## src/rtl/cray_v_pkg.sv

```systemverilog
// Shared definitions for the vector reservation logic.
//   - FU encodings (the bit position of each unit in the one-hot FU strobes)
//   - Vector-length constants and derived counter widths
//   - Write-FSM state encoding
//   - eff_len(): maps a raw VL input to the length a reservation actually runs for
package cray_v_pkg;

    localparam int MAXVL  = 64;
    localparam int VL_W   = 7;
    // Counter wide enough to hold MAXVL itself (a length), and an element index 0..MAXVL-1.
    localparam int LEN_W  = $clog2(MAXVL + 1);
    localparam int ELEM_W = $clog2(MAXVL);
    localparam int DLY_W  = 4;

    typedef enum logic [2:0] {
        FU_VLOG   = 3'd0,
        FU_VSHIFT = 3'd1,
        FU_VADD   = 3'd2,
        FU_FP_MUL = 3'd3,
        FU_FP_ADD = 3'd4,
        FU_FP_RA  = 3'd5,
        FU_VPOP   = 3'd6,
        FU_MEM    = 3'd7
    } fu_e;

    typedef enum logic [1:0] {
        WR_IDLE  = 2'd0,
        WR_WAIT  = 2'd1,
        WR_WRITE = 2'd2
    } wr_state_e;

    // VL of zero means a full-length vector; anything past MAXVL is clamped.
    function automatic logic [LEN_W-1:0] eff_len(input logic [VL_W-1:0] vl);
        if (vl == '0 || int'(vl) > MAXVL) begin
            return LEN_W'(MAXVL);
        end
        return LEN_W'(vl);
    endfunction

endpackage

```

## src/rtl/v_resv_slot.sv

```systemverilog
// One vector register's reservation tracking.
//   Write FSM (IDLE -> WAIT -> WRITE -> IDLE) sequences the result write of the
//   instruction that targets this register; a read counter covers operand reads.
// Ports:
//   clk, rst_n     clock / async active-low reset
//   i_wr_start     write reservation strobe (one cycle at issue)
//   i_rd_start     read reservation strobe (one cycle at issue)
//   i_fu_delay     FU pipeline latency of the issuing instruction
//   i_len          effective vector length (already clamped, 1..MAXVL)
//   o_busy         register reserved by a write or a read (registered)
//   o_chain_n      low only in the element-0 write cycle (registered)
//   o_elem         element index of the current result write, 0 when not writing
module v_resv_slot
    import cray_v_pkg::*;
(
    input  logic              clk,
    input  logic              rst_n,
    input  logic              i_wr_start,
    input  logic              i_rd_start,
    input  logic [DLY_W-1:0]  i_fu_delay,
    input  logic [LEN_W-1:0]  i_len,
    output logic              o_busy,
    output logic              o_chain_n,
    output logic [ELEM_W-1:0] o_elem
);

    wr_state_e         wr_state_q, wr_state_d;
    logic [DLY_W-1:0]  dly_q, dly_d;
    logic [LEN_W-1:0]  len_q, len_d;
    logic [ELEM_W-1:0] elem_q, elem_d;
    logic [LEN_W-1:0]  rd_cnt_q, rd_cnt_d;
    logic              busy_q, busy_d;
    logic              chain_n_q, chain_n_d;
    logic              wr_last;

    // Final element of the write burst: a new write strobe here is a legal restart.
    assign wr_last = (wr_state_q == WR_WRITE) && ({1'b0, elem_q} == (len_q - 1'b1));

    // State register
    always_ff @(posedge clk or negedge rst_n) begin
        if (!rst_n) begin
            wr_state_q <= WR_IDLE;
            dly_q      <= '0;
            len_q      <= '0;
            elem_q     <= '0;
            rd_cnt_q   <= '0;
            busy_q     <= 1'b0;
            chain_n_q  <= 1'b1;
        end else begin
            wr_state_q <= wr_state_d;
            dly_q      <= dly_d;
            len_q      <= len_d;
            elem_q     <= elem_d;
            rd_cnt_q   <= rd_cnt_d;
            busy_q     <= busy_d;
            chain_n_q  <= chain_n_d;
        end
    end

    // Next-state logic
    always_comb begin
        wr_state_d = wr_state_q;
        dly_d      = dly_q;
        len_d      = len_q;
        elem_d     = elem_q;

        unique case (wr_state_q)
            WR_IDLE: begin
            end
            WR_WAIT: begin
                if (dly_q != '0) begin
                    dly_d = dly_q - 1'b1;
                end
                // Counter was loaded with the full delay, so leaving on 1 gives
                // exactly fu_delay WAIT cycles before element 0.
                if (dly_q <= DLY_W'(1)) begin
                    wr_state_d = WR_WRITE;
                    elem_d     = '0;
                end
            end
            WR_WRITE: begin
                if (wr_last) begin
                    wr_state_d = WR_IDLE;
                    elem_d     = '0;
                end else begin
                    elem_d = elem_q + 1'b1;
                end
            end
            default: begin
                wr_state_d = WR_IDLE;
                elem_d     = '0;
            end
        endcase

        // A strobe always wins: normal issue, restart on the last element,
        // or (illegally) overwrite of a live reservation.
        if (i_wr_start) begin
            dly_d      = i_fu_delay;
            len_d      = i_len;
            elem_d     = '0;
            wr_state_d = (i_fu_delay == '0) ? WR_WRITE : WR_WAIT;
        end

        if (i_rd_start) begin
            rd_cnt_d = i_len;
        end else if (rd_cnt_q != '0) begin
            rd_cnt_d = rd_cnt_q - 1'b1;
        end else begin
            rd_cnt_d = '0;
        end
    end

    // Output logic: computed from next state so the outputs are plain flops.
    always_comb begin
        busy_d    = (wr_state_d != WR_IDLE) || (rd_cnt_d != '0);
        chain_n_d = !((wr_state_d == WR_WRITE) && (elem_d == '0));
    end

    assign o_busy    = busy_q;
    assign o_chain_n = chain_n_q;
    assign o_elem    = elem_q;

`ifndef SYNTHESIS
    wr_overwrite_a: assert property (@(posedge clk) disable iff (!rst_n)
        !(i_wr_start && (wr_state_q != WR_IDLE) && !wr_last));
    rd_overwrite_a: assert property (@(posedge clk) disable iff (!rst_n)
        !(i_rd_start && (rd_cnt_q > LEN_W'(1))));
`endif

endmodule

```

## src/rtl/v_reservation.sv

```systemverilog
// Vector register / functional-unit reservation tracker.
// Consumes the issue strobes of the vector scheduler and reports which
// registers and FUs are reserved, plus the per-register chain slot.
// Ports:
//   clk, rst_n        clock / async active-low reset
//   i_vwrite_start    one-hot Vi write reservation strobe
//   i_vread_start     Vj/Vk read reservation strobes (up to two bits)
//   i_vfu_start       one-hot FU reservation strobe
//   i_fu_delay        FU pipeline latency of the issuing instruction
//   i_vl              vector length, sampled at issue (0 = MAXVL)
//   o_vreg_busy       register reserved
//   o_vreg_chain_n    0 = chain slot open for that register this cycle
//   o_vfu_busy        FU reserved
//   o_vwr_elem        per-register element index of the current result write
module v_reservation
    import cray_v_pkg::*;
#(
    parameter int NREG = 8,
    parameter int NFU  = 8
) (
    input  logic                     clk,
    input  logic                     rst_n,
    input  logic [NREG-1:0]          i_vwrite_start,
    input  logic [NREG-1:0]          i_vread_start,
    input  logic [NFU-1:0]           i_vfu_start,
    input  logic [DLY_W-1:0]         i_fu_delay,
    input  logic [VL_W-1:0]          i_vl,
    output logic [NREG-1:0]          o_vreg_busy,
    output logic [NREG-1:0]          o_vreg_chain_n,
    output logic [NFU-1:0]           o_vfu_busy,
    output logic [NREG*ELEM_W-1:0]   o_vwr_elem
);

    logic [LEN_W-1:0] len;

    assign len = eff_len(i_vl);

    // Per-register write/read reservation
    for (genvar r = 0; r < NREG; r++) begin : g_slot
        v_resv_slot u_slot (
            .clk        (clk),
            .rst_n      (rst_n),
            .i_wr_start (i_vwrite_start[r]),
            .i_rd_start (i_vread_start[r]),
            .i_fu_delay (i_fu_delay),
            .i_len      (len),
            .o_busy     (o_vreg_busy[r]),
            .o_chain_n  (o_vreg_chain_n[r]),
            .o_elem     (o_vwr_elem[r*ELEM_W +: ELEM_W])
        );
    end

    // FU reservation: FUs are fully pipelined, so a unit is held for L cycles.
    logic [NFU-1:0][LEN_W-1:0] fu_cnt_q, fu_cnt_d;
    logic [NFU-1:0]            fu_busy_q, fu_busy_d;

    always_ff @(posedge clk or negedge rst_n) begin
        if (!rst_n) begin
            fu_cnt_q  <= '0;
            fu_busy_q <= '0;
        end else begin
            fu_cnt_q  <= fu_cnt_d;
            fu_busy_q <= fu_busy_d;
        end
    end

    always_comb begin
        fu_cnt_d  = fu_cnt_q;
        fu_busy_d = '0;
        for (int f = 0; f < NFU; f++) begin
            if (i_vfu_start[f]) begin
                fu_cnt_d[f] = len;
            end else if (fu_cnt_q[f] != '0) begin
                fu_cnt_d[f] = fu_cnt_q[f] - 1'b1;
            end
            fu_busy_d[f] = (fu_cnt_d[f] != '0);
        end
    end

    assign o_vfu_busy = fu_busy_q;

`ifndef SYNTHESIS
    for (genvar f = 0; f < NFU; f++) begin : g_fu_chk
        fu_overwrite_a: assert property (@(posedge clk) disable iff (!rst_n)
            !(i_vfu_start[f] && (fu_cnt_q[f] > LEN_W'(1))));
    end
`endif

endmodule

```

## config.mk

```make
export PLATFORM = asap7
export DESIGN_NAME = v_reservation
export DESIGN_NICKNAME = d
export VERILOG_FILES = /design/src/rtl/cray_v_pkg.sv /design/src/rtl/v_resv_slot.sv /design/src/rtl/v_reservation.sv
export SDC_FILE = /design/constraint.sdc
export NUM_CORES = 1
export LEC_CHECK = 0
export ABC_CLOCK_PERIOD_IN_PS = 490
export BUFFER_PORTS_ARGS = -buffer_cell BUFx2_ASAP7_75t_R
export CAP_MARGIN = 20
export CORE_MARGIN = 1
export CORE_UTILIZATION = 59
export CORNER = TC
export CTS_BUF_LIST = BUFx8_ASAP7_75t_R
export DETAILED_ROUTE_END_ITERATION = 10
export MAX_ROUTING_LAYER = M5
export PLACE_DENSITY = 0.85
export SYNTH_ARGS = -nofsm -noshare
export SYNTH_HDL_FRONTEND = slang
export SYNTH_HIERARCHICAL = 1
export SYNTH_MINIMUM_KEEP_SIZE = 0
export SYNTH_SLANG_ARGS = --single-unit
```

## constraint.sdc

```tcl
# times in ps, capacitances in fF
create_clock -name clk -period 490 [get_ports clk]
set_input_delay 24.5 -clock clk [delete_from_list [all_inputs] [get_ports clk]]
set_output_delay 24.5 -clock clk [all_outputs]
set_load 10 [all_outputs]
```

## asap7_excerpts/config.mk

```make
# Some lines of asap7/config.mk
# The design's config.mk overrides what is set with ?=.
export DONT_USE_CELLS          = *x1p*_ASAP7* *xp*_ASAP7*
export DONT_USE_CELLS          += SDF* ICG*
export IO_PLACER_H             ?= M4
export IO_PLACER_V             ?= M5
export MIN_ROUTING_LAYER       ?= M2
export MIN_CLK_ROUTING_LAYER   ?= M4
export MAX_ROUTING_LAYER       ?= M7
```

## asap7_excerpts/tech.lef

```lef
# Some lines of asap7/lef/asap7_tech_1x_201209.lef
LAYER M2
  TYPE ROUTING ;
  DIRECTION HORIZONTAL ;
  WIDTH 0.018 ;
  PITCH 0.045 0.036 ;
END M2
LAYER M3
  TYPE ROUTING ;
  DIRECTION VERTICAL ;
  PITCH 0.036 ;
  WIDTH 0.018 ;
END M3
LAYER M4
  TYPE ROUTING ;
  DIRECTION HORIZONTAL ;
  PITCH 0.048 ;
  WIDTH 0.024 ;
END M4
LAYER M5
  TYPE ROUTING ;
  DIRECTION VERTICAL ;
  PITCH 0.048 ;
  WIDTH 0.024 ;
END M5
LAYER M6
  TYPE ROUTING ;
  DIRECTION HORIZONTAL ;
  PITCH 0.064 ;
  WIDTH 0.032 ;
END M6
LAYER M7
  TYPE ROUTING ;
  DIRECTION VERTICAL ;
  PITCH 0.064 ;
  WIDTH 0.032 ;
  TYPE ROUTING ;
  DIRECTION VERTICAL ;
END M7
# Some lines of asap7/lef/asap7sc7p5t_28_R_1x_220121a.lef
SITE asap7sc7p5t
  CLASS CORE ;
  SIZE 0.054 BY 0.270 ;
END asap7sc7p5t
```

## asap7_excerpts/setRC.tcl

```tcl
# Some lines of asap7/setRC.tcl
# kohm/um and fF/um, for estimates until the routed wires are extracted.
set_layer_rc -layer M2 -resistance 4.62311E-02 -capacitance 1.84542E-01
set_layer_rc -layer M3 -resistance 3.63251E-02 -capacitance 1.53955E-01
set_layer_rc -layer M4 -resistance 2.03083E-02 -capacitance 1.89434E-01
set_layer_rc -layer M5 -resistance 1.93005E-02 -capacitance 1.71593E-01
set_layer_rc -layer M6 -resistance 1.18619E-02 -capacitance 1.76146E-01
set_layer_rc -layer M7 -resistance 1.25311E-02 -capacitance 1.47030E-01
set_wire_rc -signal -resistance 3.23151E-02 -capacitance 1.73323E-01
set_wire_rc -clock -resistance 5.13971E-02 -capacitance 1.44549E-01
```

## asap7_excerpts/cells.lib

```liberty
/* Parts of the Liberty data used for synthesis and timing (excerpt, values as in the source). It
   holds, for a selection of cell families, the type with the most instances after synthesis of the
   first run. Some cells of the worst setup path after synthesis of the first run are included.
   Delay tables are given for some arcs of that path. Of an arc's conditions, only those that set
   its delay on the path are kept. Further tables are examples, with their first few index points
   only. Units and nominal conditions, the same in each file, are given once. Other cells,
   attributes and tables are omitted. */
/* asap7/lib/NLDM/asap7sc7p5t_AO_RVT_TT_nldm_211120.lib.gz */
library (asap7sc7p5t_AO_RVT_TT_nldm_211120) {
  delay_model : table_lookup;
  capacitive_load_unit (1,ff);
  leakage_power_unit : "1pW";
  time_unit : "1ps";
  voltage_unit : "1V";
  input_threshold_pct_fall : 50;
  input_threshold_pct_rise : 50;
  nom_temperature : 25;
  nom_voltage : 0.7;
  output_threshold_pct_fall : 50;
  output_threshold_pct_rise : 50;
  slew_lower_threshold_pct_fall : 10;
  slew_lower_threshold_pct_rise : 10;
  slew_upper_threshold_pct_fall : 90;
  slew_upper_threshold_pct_rise : 90;
  operating_conditions (PVT_0P7V_25C) {
    process : 1;
    temperature : 25;
    voltage : 0.7;
  }
  lu_table_template (delay_template_7x7_x1) {
    variable_1 : input_net_transition;
    variable_2 : total_output_net_capacitance;
  }
  cell (AO21x1_ASAP7_75t_R) {
    area : 0.08748;
    leakage_power () {
      value : 121.333;
    }
    pin (Y) {
      direction : output;
      function : "(A1 * A2) + (B)";
      max_capacitance : 46.08;
    }
    pin (A1) {
      direction : input;
      capacitance : 0.556025;
    }
    pin (A2) {
      direction : input;
      capacitance : 0.57002;
    }
    pin (B) {
      direction : input;
      capacitance : 0.570737;
    }
  }
  cell (AO32x1_ASAP7_75t_R) {
    area : 0.11664;
    pin (Y) {
      direction : output;
      function : "(A1 * A2 * A3) + (B1 * B2)";
      max_capacitance : 46.08;
      timing () {
        related_pin : "A3";
        timing_sense : positive_unate;
        timing_type : combinational;
        when : "(A1 * A2 * B1 * !B2)";
        cell_fall (delay_template_7x7_x1) {
          index_1 ("5, 10, 20, 40, 80, 160, 320");
          index_2 ("0.72, 1.44, 2.88, 5.76, 11.52, 23.04, 46.08");
          values ( \
            "29.8476, 33.2984, 38.9763, 49.0875, 68.1397, 105.643, 180.383", \
            "31.2542, 34.6926, 40.4249, 50.5347, 69.5734, 107.084, 181.827", \
            "33.9202, 37.3671, 43.119, 53.2238, 72.2815, 109.783, 184.532", \
            "39.0819, 42.5311, 48.2796, 58.3978, 77.4599, 114.929, 189.676", \
            "47.4396, 51.0664, 56.99, 67.2338, 86.3645, 123.878, 198.647", \
            "59.7563, 63.6549, 69.8468, 80.3318, 99.6069, 137.228, 211.989", \
            "78.2717, 82.5525, 89.1797, 100.038, 119.548, 157.238, 232.072" \
          );
        }
      }
    }
    pin (A1) {
      direction : input;
      capacitance : 0.502399;
    }
    pin (A2) {
      direction : input;
      capacitance : 0.416872;
    }
    pin (A3) {
      direction : input;
      capacitance : 0.465327;
    }
    pin (B1) {
      direction : input;
      capacitance : 0.443051;
    }
    pin (B2) {
      direction : input;
      capacitance : 0.401133;
    }
  }
}
/* asap7/lib/NLDM/asap7sc7p5t_INVBUF_RVT_TT_nldm_220122.lib.gz */
library (asap7sc7p5t_INVBUF_RVT_TT_nldm_211120) {
  cell (INVx1_ASAP7_75t_R) {
    area : 0.04374;
    leakage_power () {
      value : 51.1588;
    }
    pin (Y) {
      direction : output;
      function : "!A";
      max_capacitance : 46.08;
    }
    pin (A) {
      direction : input;
      capacitance : 0.619928;
    }
  }
}
/* asap7/lib/NLDM/asap7sc7p5t_SEQ_RVT_TT_nldm_220123.lib */
library (asap7sc7p5t_SEQ_RVT_TT_nldm_220123) {
  lu_table_template (delay_template_7x7) {
    variable_1 : input_net_transition;
    variable_2 : total_output_net_capacitance;
  }
  power_lut_template (passive_power_template_7x1) {
    variable_1 : input_transition_time;
  }
  cell (DFFASRHQNx1_ASAP7_75t_R) {
    area : 0.37908;
    leakage_power () {
      value : 288.555;
    }
    pin (QN) {
      direction : output;
      function : "IQN";
      max_capacitance : 46.08;
      timing () {
        related_pin : "CLK";
        timing_sense : non_unate;
        timing_type : rising_edge;
        cell_fall (delay_template_7x7) {
          index_1 ("5, 10, 20, 40, 80, 160, 320");
          index_2 ("0.72, 1.44, 2.88, 5.76, 11.52, 23.04, 46.08");
          values ( \
            "52.3163, 58.133, 67.2161, 80.6453, 102.26, 141.037, 216.121", \
            "54.0278, 59.8579, 68.9454, 82.3745, 103.994, 142.767, 217.848", \
            "57.3852, 63.2169, 72.3062, 85.7377, 107.359, 146.133, 221.215", \
            "63.0432, 68.8819, 77.9739, 91.4094, 113.046, 151.79, 226.828", \
            "71.2421, 77.1001, 86.1947, 99.6339, 121.274, 160.028, 235.072", \
            "82.509, 88.3227, 97.4044, 110.844, 132.466, 171.227, 246.26", \
            "97.6352, 103.419, 112.47, 125.896, 147.549, 186.348, 261.403" \
          );
        }
      }
    }
    pin (CLK) {
      direction : input;
      capacitance : 0.462899;
      internal_power () {
        when : "(!D * !RESETN * !SETN * !QN)";
        rise_power (passive_power_template_7x1) {
          index_1 ("5, 10, 20");
          values ( \
            "0.267014, 0.264108, 0.259228" \
          );
        }
      }
    }
    pin (D) {
      direction : input;
      capacitance : 0.561679;
    }
    pin (RESETN) {
      direction : input;
      capacitance : 0.73979;
    }
    pin (SETN) {
      direction : input;
      capacitance : 1.07945;
    }
    ff (IQN,IQNN) {
      clear : "!SETN";
      clocked_on : "CLK";
      next_state : "!D";
      preset : "!RESETN";
    }
  }
}
/* asap7/lib/NLDM/asap7sc7p5t_SIMPLE_RVT_TT_nldm_211120.lib.gz */
library (asap7sc7p5t_SIMPLE_RVT_TT_nldm_211120) {
  lu_table_template (delay_template_7x7_x1) {
    variable_1 : input_net_transition;
    variable_2 : total_output_net_capacitance;
  }
  cell (AND2x2_ASAP7_75t_R) {
    area : 0.08748;
    leakage_power () {
      value : 149.786;
    }
    pin (Y) {
      direction : output;
      function : "(A * B)";
      max_capacitance : 92.16;
    }
    pin (A) {
      direction : input;
      capacitance : 0.483326;
    }
    pin (B) {
      direction : input;
      capacitance : 0.526322;
    }
  }
  cell (OR5x1_ASAP7_75t_R) {
    area : 0.11664;
    pin (Y) {
      direction : output;
      function : "(A) + (B) + (C) + (D) + (E)";
      max_capacitance : 46.08;
      timing () {
        related_pin : "B";
        timing_sense : positive_unate;
        timing_type : combinational;
        cell_fall (delay_template_7x7_x1) {
          index_1 ("5, 10, 20, 40, 80, 160, 320");
          index_2 ("0.72, 1.44, 2.88, 5.76, 11.52, 23.04, 46.08");
          values ( \
            "40.2912, 44.8073, 52.0783, 63.9474, 84.4972, 122.653, 197.505", \
            "41.3453, 45.8883, 53.1285, 65.0112, 85.5596, 123.711, 198.561", \
            "43.4673, 48.015, 55.2629, 67.1346, 87.6673, 125.863, 200.691", \
            "47.8563, 52.3407, 59.5825, 71.4489, 92.0036, 130.148, 205.004", \
            "55.5851, 60.2643, 67.7799, 79.8665, 100.514, 138.732, 213.563", \
            "67.1004, 71.9537, 79.4567, 91.8224, 112.855, 151.625, 226.544", \
            "84.306, 89.5504, 97.5761, 110.228, 131.456, 170.203, 245.729" \
          );
        }
      }
    }
    pin (A) {
      direction : input;
      capacitance : 0.516661;
    }
    pin (B) {
      direction : input;
      capacitance : 0.469667;
    }
    pin (C) {
      direction : input;
      capacitance : 0.468006;
    }
    pin (D) {
      direction : input;
      capacitance : 0.468636;
    }
    pin (E) {
      direction : input;
      capacitance : 0.505944;
    }
  }
}
```

; The excerpt's cells in the synthesized netlist of the first run
[synth_cell_usage]
columns = lib_cell, n, total_area_um2
row1 = DFFASRHQNx1, 288, 109.175
row2 = INVx1, 181, 7.917
row3 = AO21x1, 160, 13.997
row4 = AND2x2, 106, 9.273
row5 = OR5x1, 14, 1.633
row6 = AO32x1, 12, 1.400
row7 = types not in the excerpt (34), 986, 108.213
row8 = all cells, 1747, 251.607

; Slew, load and delay along the worst setup path after synthesis of the first run
; OpenSTA, ideal clock, no wires.
[synth_launch]
kind = register to register
launch_clock_arrival_ps = 0.0
[synth_arcs]
columns = lib_cell, pins, edges, in_slew_ps, fanout, load_cap_fF, cell_delay_ps, t_out_ps
row1 = DFFASRHQNx1, CLK to QN, rise to fall, 0.0, 6, 4.97, 75.2, 75.2
row2 = XOR2x2, A to Y, fall to fall, 51.4, 2, 1.05, 39.2, 114.4
row3 = OR5x1, E to Y, fall to fall, 11.5, 1, 0.46, 45.2, 159.6
row4 = AO32x1, A3 to Y, fall to fall, 14.5, 4, 2.14, 38.7, 198.3
row5 = OA21x2, A2 to Y, fall to fall, 21.0, 7, 4.29, 34.8, 233.1
row6 = AO221x1, B2 to Y, fall to fall, 20.8, 1, 1.20, 34.2, 267.3
row7 = BUFx6f, A to Y, fall to fall, 15.8, 2, 1.03, 18.3, 285.7
row8 = OR5x1, B to Y, fall to fall, 5.9, 1, 0.55, 39.4, 325.1
row9 = OR3x1, C to Y, fall to fall, 14.9, 1, 0.56, 29.3, 354.4
[synth_path_end]
t_arrival_ps = 354.4
required_ps = 481.3
slack_ps = 126.9

==> results.md, run 1 <==
* Worst r2r src: g_slot[7].u_slot/len_q[2]
* Drt via density at 7.65
* Reg2reg end: g_slot[7].u_slot/o_chain_n
* Starting Density at 0.596
* Die area at 513 um2
* Die Span Y at 22.7 um
* Worst setup SP type: flip-flop
* First-pass GRT wire length at 8.19 mm
* Synth Warn # at 40
* Multi-input logic area at 128 um2
* Die width at 22.7 um
* Drt first-iter violations at 630
* DRT Wirelength at 5.12 mm
* Kind of critical path: flip-flop to flip-flop
* Class of the tightest hold or removal check: input port to flip-flop
* Clock tree sinks at 288
* Clock Tree Buf Depth at 3
* TritonCTS clock tree: done
* FF-to-FF setup slack at 127 ps
* Root buffer selected by CTS: BUFx8
* Final period util at 0.742
* Syn Area/Cell at 0.144 um2
* Most used flip-flop cell after synthesis: DFFASRHQNx1
* Async S/R FF share, synth at 1.00
* Endpoint, Worst Hold: g_slot[3].u_slot/dly_q[3]
* Setup TNS at 0 ps
* Final hold vios at 0
* # rows at 76
* Clk slew on worst S/H paths at 15 ps
* Ant. Diodes at 0
* Vias at 18100
* Main area contributors after synthesis: DFFASRHQNx1, XNOR2x2, AO21x1, AND2x2, OA21x2
* Status: finished, final reports clean
* Slew @ Worst Pin at 313 ps
* Leakage dissipation at 198 nW
* Final WS setup at 127 ps
* CTS HTree Levels at 2
* GRT Util Overall at 0.157
* Nets at 2231
* Vias in the first global route at 16600
* Final setup violation count at 0
* IO Pins at 109
* Clock Latency Late Sink at 85 ps
* Port Buffers at 108
* Cell taking the most area after synthesis: DFFASRHQNx1
* Unrepaired setup endpoints after global routing: false
* Filler cells at 2131
* Sequential fraction of the synthesis area at 0.434
* Crit. End Element: flip-flop
* Drt wl/cell at 2.16 um
* Placed Cells at 2227
* Post-synthesis cell type count at 40
* WL M4 at 627 um
* Min-delay src: i_fu_delay[3]
* Layout Cells excl Fill at 2368
* Max Fanout on Critical Path at 7
* Worst vdd ir at 2.78 mV
* Pre-Repair DR Iteration Count at 6
* Cts bufs inserted at 37
* DP HPWL at 3.41 mm
* Worst path required time at 568 ps
* Max Cap Viol at 0
* Total chip power at 1.88 mW
* FF/Latch Area at 109 um2
* Share of the synthesized area in the top cell type at 0.434
* Post-Syn Instances at 1747
* Routed Antenna Nets at 0
* Arr. time, crit path at 441 ps
* M2 Wirelength at 1.74 mm
* Seq cells post-synth at 288
* Post-route minimum period at 363 ps
* Fmax at 2750 MHz
* Mapped cell area at 252 um2
* Slew HR at 0.0222
* Core box area at 422 um2
* Pre-CTS WS at 129 ps
* M3 wire len at 2.62 mm
* Cells on Worst Hold Path at 3
* R2R depth at 7
* Fraction of layout cells with a size suffix above 1 at 0.310
* Pwr/cell area at 6570 nW/um2
* Commonest non-fill, non-tap cells in the layout: DFFASRHQNx1, TIEHIx1, INVx1, BUFx2, AO21x1
* Layout Skew at 5.86 ps
* Max Slew Vio Count at 0
* Area grow syn2layout at 13.9%
* Setup Fix Bufs, Post-CTS at 0
* Largest net degree at the start of global routing at 141
* Placer Congestion at 0.618
* DRC at 0
* Gr ovfl total at 0
worst max-delay path by stage:
| stage | slack (ps) | end | from |
|---|---|---|---|
| finish | 127 | g_slot[7].u_slot/o_chain_n | g_slot[7].u_slot/len_q[2] |
| global route | 117 | g_slot[7].u_slot/o_chain_n | g_slot[7].u_slot/len_q[2] |
| CTS | 128 | g_slot[7].u_slot/o_chain_n | g_slot[7].u_slot/len_q[2] |
| detailed placement | 129 | g_slot[7].u_slot/o_chain_n | g_slot[7].u_slot/len_q[2] |
| global placement | 134 | g_slot[7].u_slot/o_chain_n | g_slot[7].u_slot/len_q[2] |
| floorplan | 127 | g_slot[7].u_slot/o_chain_n | g_slot[7].u_slot/len_q[2] |
cell type report:
cell class	count	share of cell area
clock buffer	46	0.0281
clock inverter	15	0.00290
inverter	198	0.0311
multi-input combinational	1189	0.446
sequential	288	0.381
tap	152	0.0155
tie	288	0.0440
timing repair buffer	192	0.0515
where the power goes:
| group | internal [mW] | leakage, nW | switching [mW] |
|---|---|---|---|
| Combinational | 0.291 | 138 | 0.268 |
| Clock | 0.324 | 11.7 | 0.259 |
| Sequential | 0.634 | 48.5 | 0.105 |
| Total | 1.25 | 198 | 0.633 |
per-stage QoR:
step | util | area, um2 | hold slack (ps)
finish | 0.679 | 286 | 3.85
global route | 0.679 | 286 | 0.362
CTS | 0.677 | 286 | 0.0936
detailed placement | 0.643 | 271 | 31.8
global placement | 0.643 | 271 | 31.8
floorplan | - | 264 | -2.17
cells by family (layout without fill, tap and decap cells):
| group | Yosys count | after routing | synth area share |
|---|---|---|---|
| AO/OA/AOI/OAI | 428 | 428 | 0.186 |
| XOR/XNOR | 140 | 140 | 0.0897 |
| buffers and inverters | 261 | 451 | 0.0568 |
| flip-flops | 288 | 288 | 0.434 |
| other | 9 | 288 | 0.00156 |
| AND/OR/NAND/NOR | 621 | 621 | 0.232 |
sequential cells by signal, indices dropped and copies added (netlist names):
register and flops:
fu_cnt_q 56, g_slot.u_slot/len_q 56, g_slot.u_slot/rd_cnt_q 56, g_slot.u_slot/o_elem 48, g_slot.u_slot/dly_q 32, g_slot.u_slot/wr_state_q 16
g_slot.u_slot/o_busy 8, g_slot.u_slot/o_chain_n 8, o_vfu_busy 8
synth_stat cells (10+ instances only):
| master | number |
|---|---|
| OAI21x1 | 20 |
| OA211x2 | 24 |
| OR4x1 | 44 |
| AND4x1 | 50 |
| NOR2x1 | 83 |
| OR3x1 | 76 |
| AND3x1 | 97 |
| XOR2x2 | 31 |
| INVx1 | 181 |
| BUFx2 | 44 |
| AND2x2 | 106 |
| AO32x1 | 12 |
| BUFx3 | 10 |
| OR2x2 | 32 |
| AOI21x1 | 38 |
| AO221x1 | 17 |
| NAND3x1 | 18 |
| DFFASRHQNx1 | 288 |
| AO21x1 | 160 |
| INVx2 | 17 |
| NAND2x1 | 77 |
| AO22x1 | 23 |
| OA21x2 | 85 |
| OR5x1 | 14 |
| OAI22x1 | 21 |
| XNOR2x2 | 101 |
routing by layer:
metal,track usage,vias up,share of wire
M2,0.289,10000,0.34
M5,0.0233,0,0.026
M1,-,6660,-
M7,-,-,0
M3,0.249,1285,0.51
M6,-,0,0
M4,0.0273,143,0.12
repair_timing:
action | in CTS | in global routing
hold endpoints to repair | 206 | 34
resized for setup | 0 | 0
hold buffers | 77 | 2
critical path, cell delays in order (launching register included):
cell         delay [ps]
DFFASRHQNx1          83
XOR2x2               41
OR5x1                46
AO32x1               40
OA21x2               38
AO221x1              36
OR5x1                43
OR3x1                30
No activity file was read; power rests on OpenSTA's default activity.
==> inputs of run 2 (changes only) <==
ABC_CLOCK_PERIOD_IN_PS = 340   (was 490)
clock period = 340 ps   (was 490 ps; I/O delays follow)
==> run 2 against run 1 <==
  * The run now ends with setup timing unresolved
  * Core utilization up 2.6 points
  * Combinational power up 52%
  * Global-route usage up 0.50 points
  * Worst setup slack worse by 140 ps
  * Register-to-register slack worse by 140 ps
  * Sequential power up 43%
  * Clock-buffer cell count up 1
  * Fmax up 2.7%
  * Clock skew up 0.63 ps
  * Total power up 46%
==> results.md, run 2 (synthesized netlist as in run 1, its figures left out) <==
* Status: finished, violations left
* Failing checks: setup timing
* Reg2reg end: g_slot[7].u_slot/o_chain_n
* Unrepaired setup endpoints after global routing: true
* Max Fanout on Critical Path at 6
* Root buffer selected by CTS: BUFx8
* Starting Density at 0.596
* Commonest non-fill, non-tap cells in the layout: DFFASRHQNx1, TIEHIx1, BUFx2, INVx1, AO21x1
* Die width at 22.7 um
* Total chip power at 2.74 mW
* DP HPWL at 3.69 mm
* Port Buffers at 108
* Layout Skew at 6.49 ps
* Kind of critical path: flip-flop to flip-flop
* Endpoint, Worst Hold: g_slot[5].u_slot/dly_q[0]
* Worst path required time at 416 ps
* IO Pins at 109
* Clock Tree Buf Depth at 3
* Leakage dissipation at 218 nW
* Cts bufs inserted at 37
* Clock Latency Late Sink at 83 ps
* Layout Cells excl Fill at 2489
* Worst setup SP type: flip-flop
* Vias at 18800
* Gr ovfl total at 0
* Post-route minimum period at 354 ps
* Die Span Y at 22.7 um
* Fraction of layout cells with a size suffix above 1 at 0.344
* FF-to-FF setup slack at -14 ps
* Die area at 513 um2
* WL M4 at 753 um
* Largest registers: fu_cnt_q: 56 flops, g_slot.u_slot/len_q: 56 flops, g_slot.u_slot/rd_cnt_q: 56 flops
* Worst hold margin at 6.26 ps
* Pre-Repair DR Iteration Count at 4
* Worst r2r src: g_slot[7].u_slot/len_q[2]
* Largest net degree at the start of global routing at 80
* Worst vdd ir at 3.95 mV
* Final setup violation count at 1
* Final WS setup at -13.8 ps
* Crit. End Element: flip-flop
* R2R depth at 7
* Final period util at 1.04
* First-pass GRT wire length at 8.46 mm
* Min-delay src: i_fu_delay[0]
* Area grow syn2layout at 18.2%
* DRC at 0
* Fmax at 2830 MHz
* Slew HR at 0.317
* Drt first-iter violations at 581
* Arr. time, crit path at 430 ps
* Routed Antenna Nets at 0
* Core box area at 422 um2
* M3 wire len at 2.69 mm
* Placer Congestion at 0.647
* Clk slew on worst S/H paths at 15 ps
* Slew @ Worst Pin at 219 ps
* # rows at 76
* Placed Cells at 2330
* Nets at 2353
* Pwr/cell area at 9220 nW/um2
* Max Slew Vio Count at 0
* Pre-CTS WS at -10.2 ps
* Vias in the first global route at 17200
* GRT Util Overall at 0.162
* M2 Wirelength at 1.71 mm
* Clock tree sinks at 288
* Ant. Diodes at 0
* CTS HTree Levels at 2
* Drt via density at 7.54
* Class of the tightest hold or removal check: input port to flip-flop
* Cells on Worst Hold Path at 3
* Setup TNS at -13.8 ps
* Drt wl/cell at 2.12 um
* Max Cap Viol at 0
* TritonCTS clock tree: done
* DRT Wirelength at 5.28 mm
* Final hold vios at 0
==> run 2: cell types whose count changed in the layout (fill, tap and decap cells not counted), sizes merged <==
cell / before / now
INV: 213 / 211
BUF: 238 / 361
==> run 2: worst max-delay path by stage <==
stage	startpoint	end	cells after the start
after floorplan	g_slot[7].u_slot/len_q[2]	g_slot[7].u_slot/o_chain_n	8
after detailed placement	g_slot[7].u_slot/len_q[2]	g_slot[7].u_slot/o_chain_n	7
after CTS	g_slot[7].u_slot/len_q[2]	g_slot[7].u_slot/o_chain_n	7
final	g_slot[7].u_slot/len_q[2]	g_slot[7].u_slot/o_chain_n	7
after global placement	g_slot[7].u_slot/len_q[2]	g_slot[7].u_slot/o_chain_n	7
after global routing	g_slot[7].u_slot/len_q[2]	g_slot[7].u_slot/o_chain_n	7
==> run 2: area by class of cell <==
cell class | count | area (um2)
Timing Repair Buffer | 314 | 25.4
Inverter | 198 | 9.03
Tap cell | 152 | 4.43
Clock buffer | 47 | 8.22
Sequential cell | 288 | 109
Clock inverter | 13 | 0.642
Tie cell | 288 | 12.6
Fill cell | 2056 | 125
Multi-Input combinational cell | 1189 | 128
==> run 2: metrics by stage <==
stage / utilization / instance area [um2]
floorplan: - / 264
global placement: 0.665 / 281
detailed placement: 0.665 / 281
CTS: 0.704 / 297
global route: 0.704 / 297
finish: 0.704 / 297
==> run 2: critical path, cell delays in order, from the launching register on <==
cell         delay (ps)
DFFASRHQNx1          82
XOR2x2               38
OR5x1                46
AO32x1               38
OA211x2              38
AO221x1              29
OR5x1                47
OR3x1                30
==> run 2: repair_timing <==
action                                  in CTS  in global routing
setup buffers                                1                  3
hold buffers                                94                  1
endpoints found under the setup margin       2                  4
pin swaps                                    1                  5
endpoints found under the hold margin      293                  1
==> run 2: power by group <==
part	internal (mW)	leakage [nW]	switching [mW]
clock network	0.474	11.7	0.359
registers	0.913	48.5	0.147
logic	0.445	158	0.404
total	1.83	218	0.910
==> run 2: layer usage <==
| layer | part of all wire | GRT usage | up-vias |
|---|---|---|---|
| M1 | - | - | 6900 |
| M2 | 0.32 | 0.297 | 10200 |
| M3 | 0.51 | 0.262 | 1506 |
| M4 | 0.14 | 0.0272 | 136 |
| M5 | 0.022 | 0.0204 | 0 |
| M6 | 0 | - | 0 |
| M7 | 0 | - | - |
==> inputs of run 3 (changes only) <==
PLACE_DENSITY = 0.83   (was 0.85)
==> run 3 against run 2 <==
  * Critical path depth up 1
  * Cell area up 0.49%
  * The flow still finishes with violations (setup timing)
  * Final cell count up 0.80%
  * Combinational power about the same
  * Global-route usage up 0.26 points
  * Hold slack better by 0.30 ps
==> results.md, run 3 (synthesized netlist as in run 1, its figures left out) <==
* # rows at 76
* Pwr/cell area at 9330 nW/um2
* Clock Tree Buf Depth at 3
* Pre-CTS WS at -10.6 ps
* Largest registers: fu_cnt_q: 56 flops, g_slot.u_slot/len_q: 56 flops, g_slot.u_slot/rd_cnt_q: 56 flops
* Internal power at 1.87 mW
* Crit path to: g_slot[7].u_slot/o_chain_n
* Commonest non-fill, non-tap cells in the layout: DFFASRHQNx1, TIEHIx1, BUFx2, INVx1, AO21x1
* CTS HTree Levels at 2
* GRT Util Overall at 0.165
* Switch Pwr at 0.919 mW
* Crit. End Element: flip-flop
* M3 wire len at 2.80 mm
* Finished Core Util at 0.708
* Max Fanout on Critical Path at 5
* Status: finished, violations left
* IO Pins at 109
* Clock share of power at 0.314
* First-pass GRT wire length at 8.52 mm
* Die Span Y at 22.7 um
* Slew HR at 0.449
* Sequential power share at 0.380
* Pre-Repair DR Iteration Count at 6
* Clk slew on worst S/H paths at 16 ps
* Port Buffers at 108
* Ant. Diodes at 0
* Kind of critical path: flip-flop to flip-flop
* Crit-path cells: BUFx6f > AND4x1 > XNOR2x2 > OR3x1 > OA211x2 > AO221x1 > OR5x1 > OR3x1
* Reg2reg end: g_slot[7].u_slot/o_chain_n
* Root buffer selected by CTS: BUFx8
* Sw Share at 0.330
* Layout Cells excl Fill at 2509
* Vias in the first global route at 17300
* Slowest-stage cell, CP: DFFASRHQNx1
* WL M4 at 688 um
* Worst path required time at 416 ps
* Delay of the slowest critical-path stage at 64 ps
* Worst path top cell family by delay: simple AND/OR/NAND/NOR gates
* Die width at 22.7 um
* Die area at 513 um2
* TritonCTS clock tree: done
* Unrepaired setup endpoints after global routing: true
* Failing checks: setup timing
* Final hold vios at 0
* Cts bufs inserted at 37
* DRT Wirelength at 5.36 mm
* Arr. time, crit path at 428 ps
* M2 Wirelength at 1.74 mm
* Max Slew Vio Count at 0
* R2R depth at 8
* Placer Congestion at 0.647
* Drt wl/cell at 2.14 um
* Crit path depth at 8
* FF-to-FF setup slack at -12 ps
* Final WS setup at -11.8 ps
* Setup TNS at -11.8 ps
* Max Cap Viol at 0
* DRC at 0
* Gr ovfl total at 0
* Fraction of layout cells with a size suffix above 1 at 0.350
* Highest metal used: M5
* Core box area at 422 um2
* WP buf/inv at 1
* Clock tree sinks at 288
* Post-route minimum period at 352 ps
* Nets at 2365
* Layout Skew at 5.17 ps
* Placed Cells at 2331
* Area grow syn2layout at 18.8%
* Vias at 18800
* Starting Density at 0.596
* DP HPWL at 3.72 mm
* Fin area at 299 um2
* Combinational Power Share at 0.306
* Worst r2r src: g_slot[7].u_slot/len_q[2]
* Leakage dissipation at 220 nW
* Dpl cell area at 281 um2
* Worst setup SP type: flip-flop
* Final period util at 1.03
* Class of the tightest hold or removal check: input port to flip-flop
* Worst vdd ir at 3.78 mV
* CP most frequent cell: OR3x1
* Final setup violation count at 1
* Worst Setup SP: g_slot[7].u_slot/len_q[2]
* Routed Antenna Nets at 0
* Slew @ Worst Pin at 176 ps
* Fmax at 2840 MHz
* Largest net degree at the start of global routing at 72
* Clock Latency Late Sink at 83 ps
* Drt first-iter violations at 576
* Drt via density at 7.49
==> run 3: cell types whose count changed in the layout (fill, tap and decap cells not counted), sizes merged <==
cell,previous run,this run
BUF,361,376
INV,211,216
==> run 3: worst min-delay path by stage <==
stage,start,to,slack [ps],cells past startpoint
after global placement,rst_n,g_slot[7].u_slot/o_elem[3],35,1
after detailed placement,rst_n,g_slot[7].u_slot/o_elem[4],36,1
after floorplan,rst_n,g_slot[0].u_slot/o_chain_n,-10,0
final,i_vwrite_start[5],g_slot[5].u_slot/o_elem[0],7,5
after CTS,i_vwrite_start[5],g_slot[5].u_slot/o_elem[0],2,5
after global routing,i_vl[2],g_slot[7].u_slot/len_q[2],3,3
==> run 3: what timing repair did <==
item,CTS,global route
setup buffers,1,11
endpoints found under the hold margin,312,0
pin swaps,3,12
hold buffers,98,0
endpoints found under the setup margin,1,9
==> run 3: routing by layer <==
| layer | GRT usage | vias to the layer above |
|---|---|---|
| M1 | - | 6931 |
| M2 | 0.293 | 10400 |
| M3 | 0.274 | 1334 |
| M4 | 0.0253 | 131 |
| M5 | 0.0223 | 0 |
| M6 | - | 0 |
| M7 | - | - |
==> run 3: final cells by class <==
type / instances / area [um2]
Inverter: 198 / 9.01
Clock buffer: 50 / 8.75
Timing Repair Buffer: 326 / 26.2
Multi-Input combinational cell: 1189 / 128
Tie cell: 288 / 12.6
Tap cell: 152 / 4.43
Sequential cell: 288 / 109
Clock inverter: 18 / 0.962
Fill cell: 2072 / 123
==> run 3: per-stage QoR <==
step,total power [mW],hold WS [ps]
finish,2.79,6.56
global route,2.87,3.01
CTS,2.78,2.01
detailed placement,1.88,35.9
global placement,1.86,34.8
floorplan,1.75,-9.67
==> run 3: power by group through the flow <==
stage | Clock (mW) | Sequential, mW | Combinational [mW]
2_1_floorplan | 0 | 1.06 | 0.695
3_3_place_gp | 0 | 1.07 | 0.796
3_5_place_dp | 0 | 1.07 | 0.808
4_1_cts | 0.881 | 1.06 | 0.842
5_1_grt | 0.915 | 1.07 | 0.887
6_report | 0.876 | 1.06 | 0.852
==> run 3: worst reg2reg max path: stages (launching register included) <==
cell	delay, ps
DFFASRHQNx1	64
BUFx6f	24
AND4x1	40
XNOR2x2	39
OR3x1	34
OA211x2	36
AO221x1	31
OR5x1	48
OR3x1	31
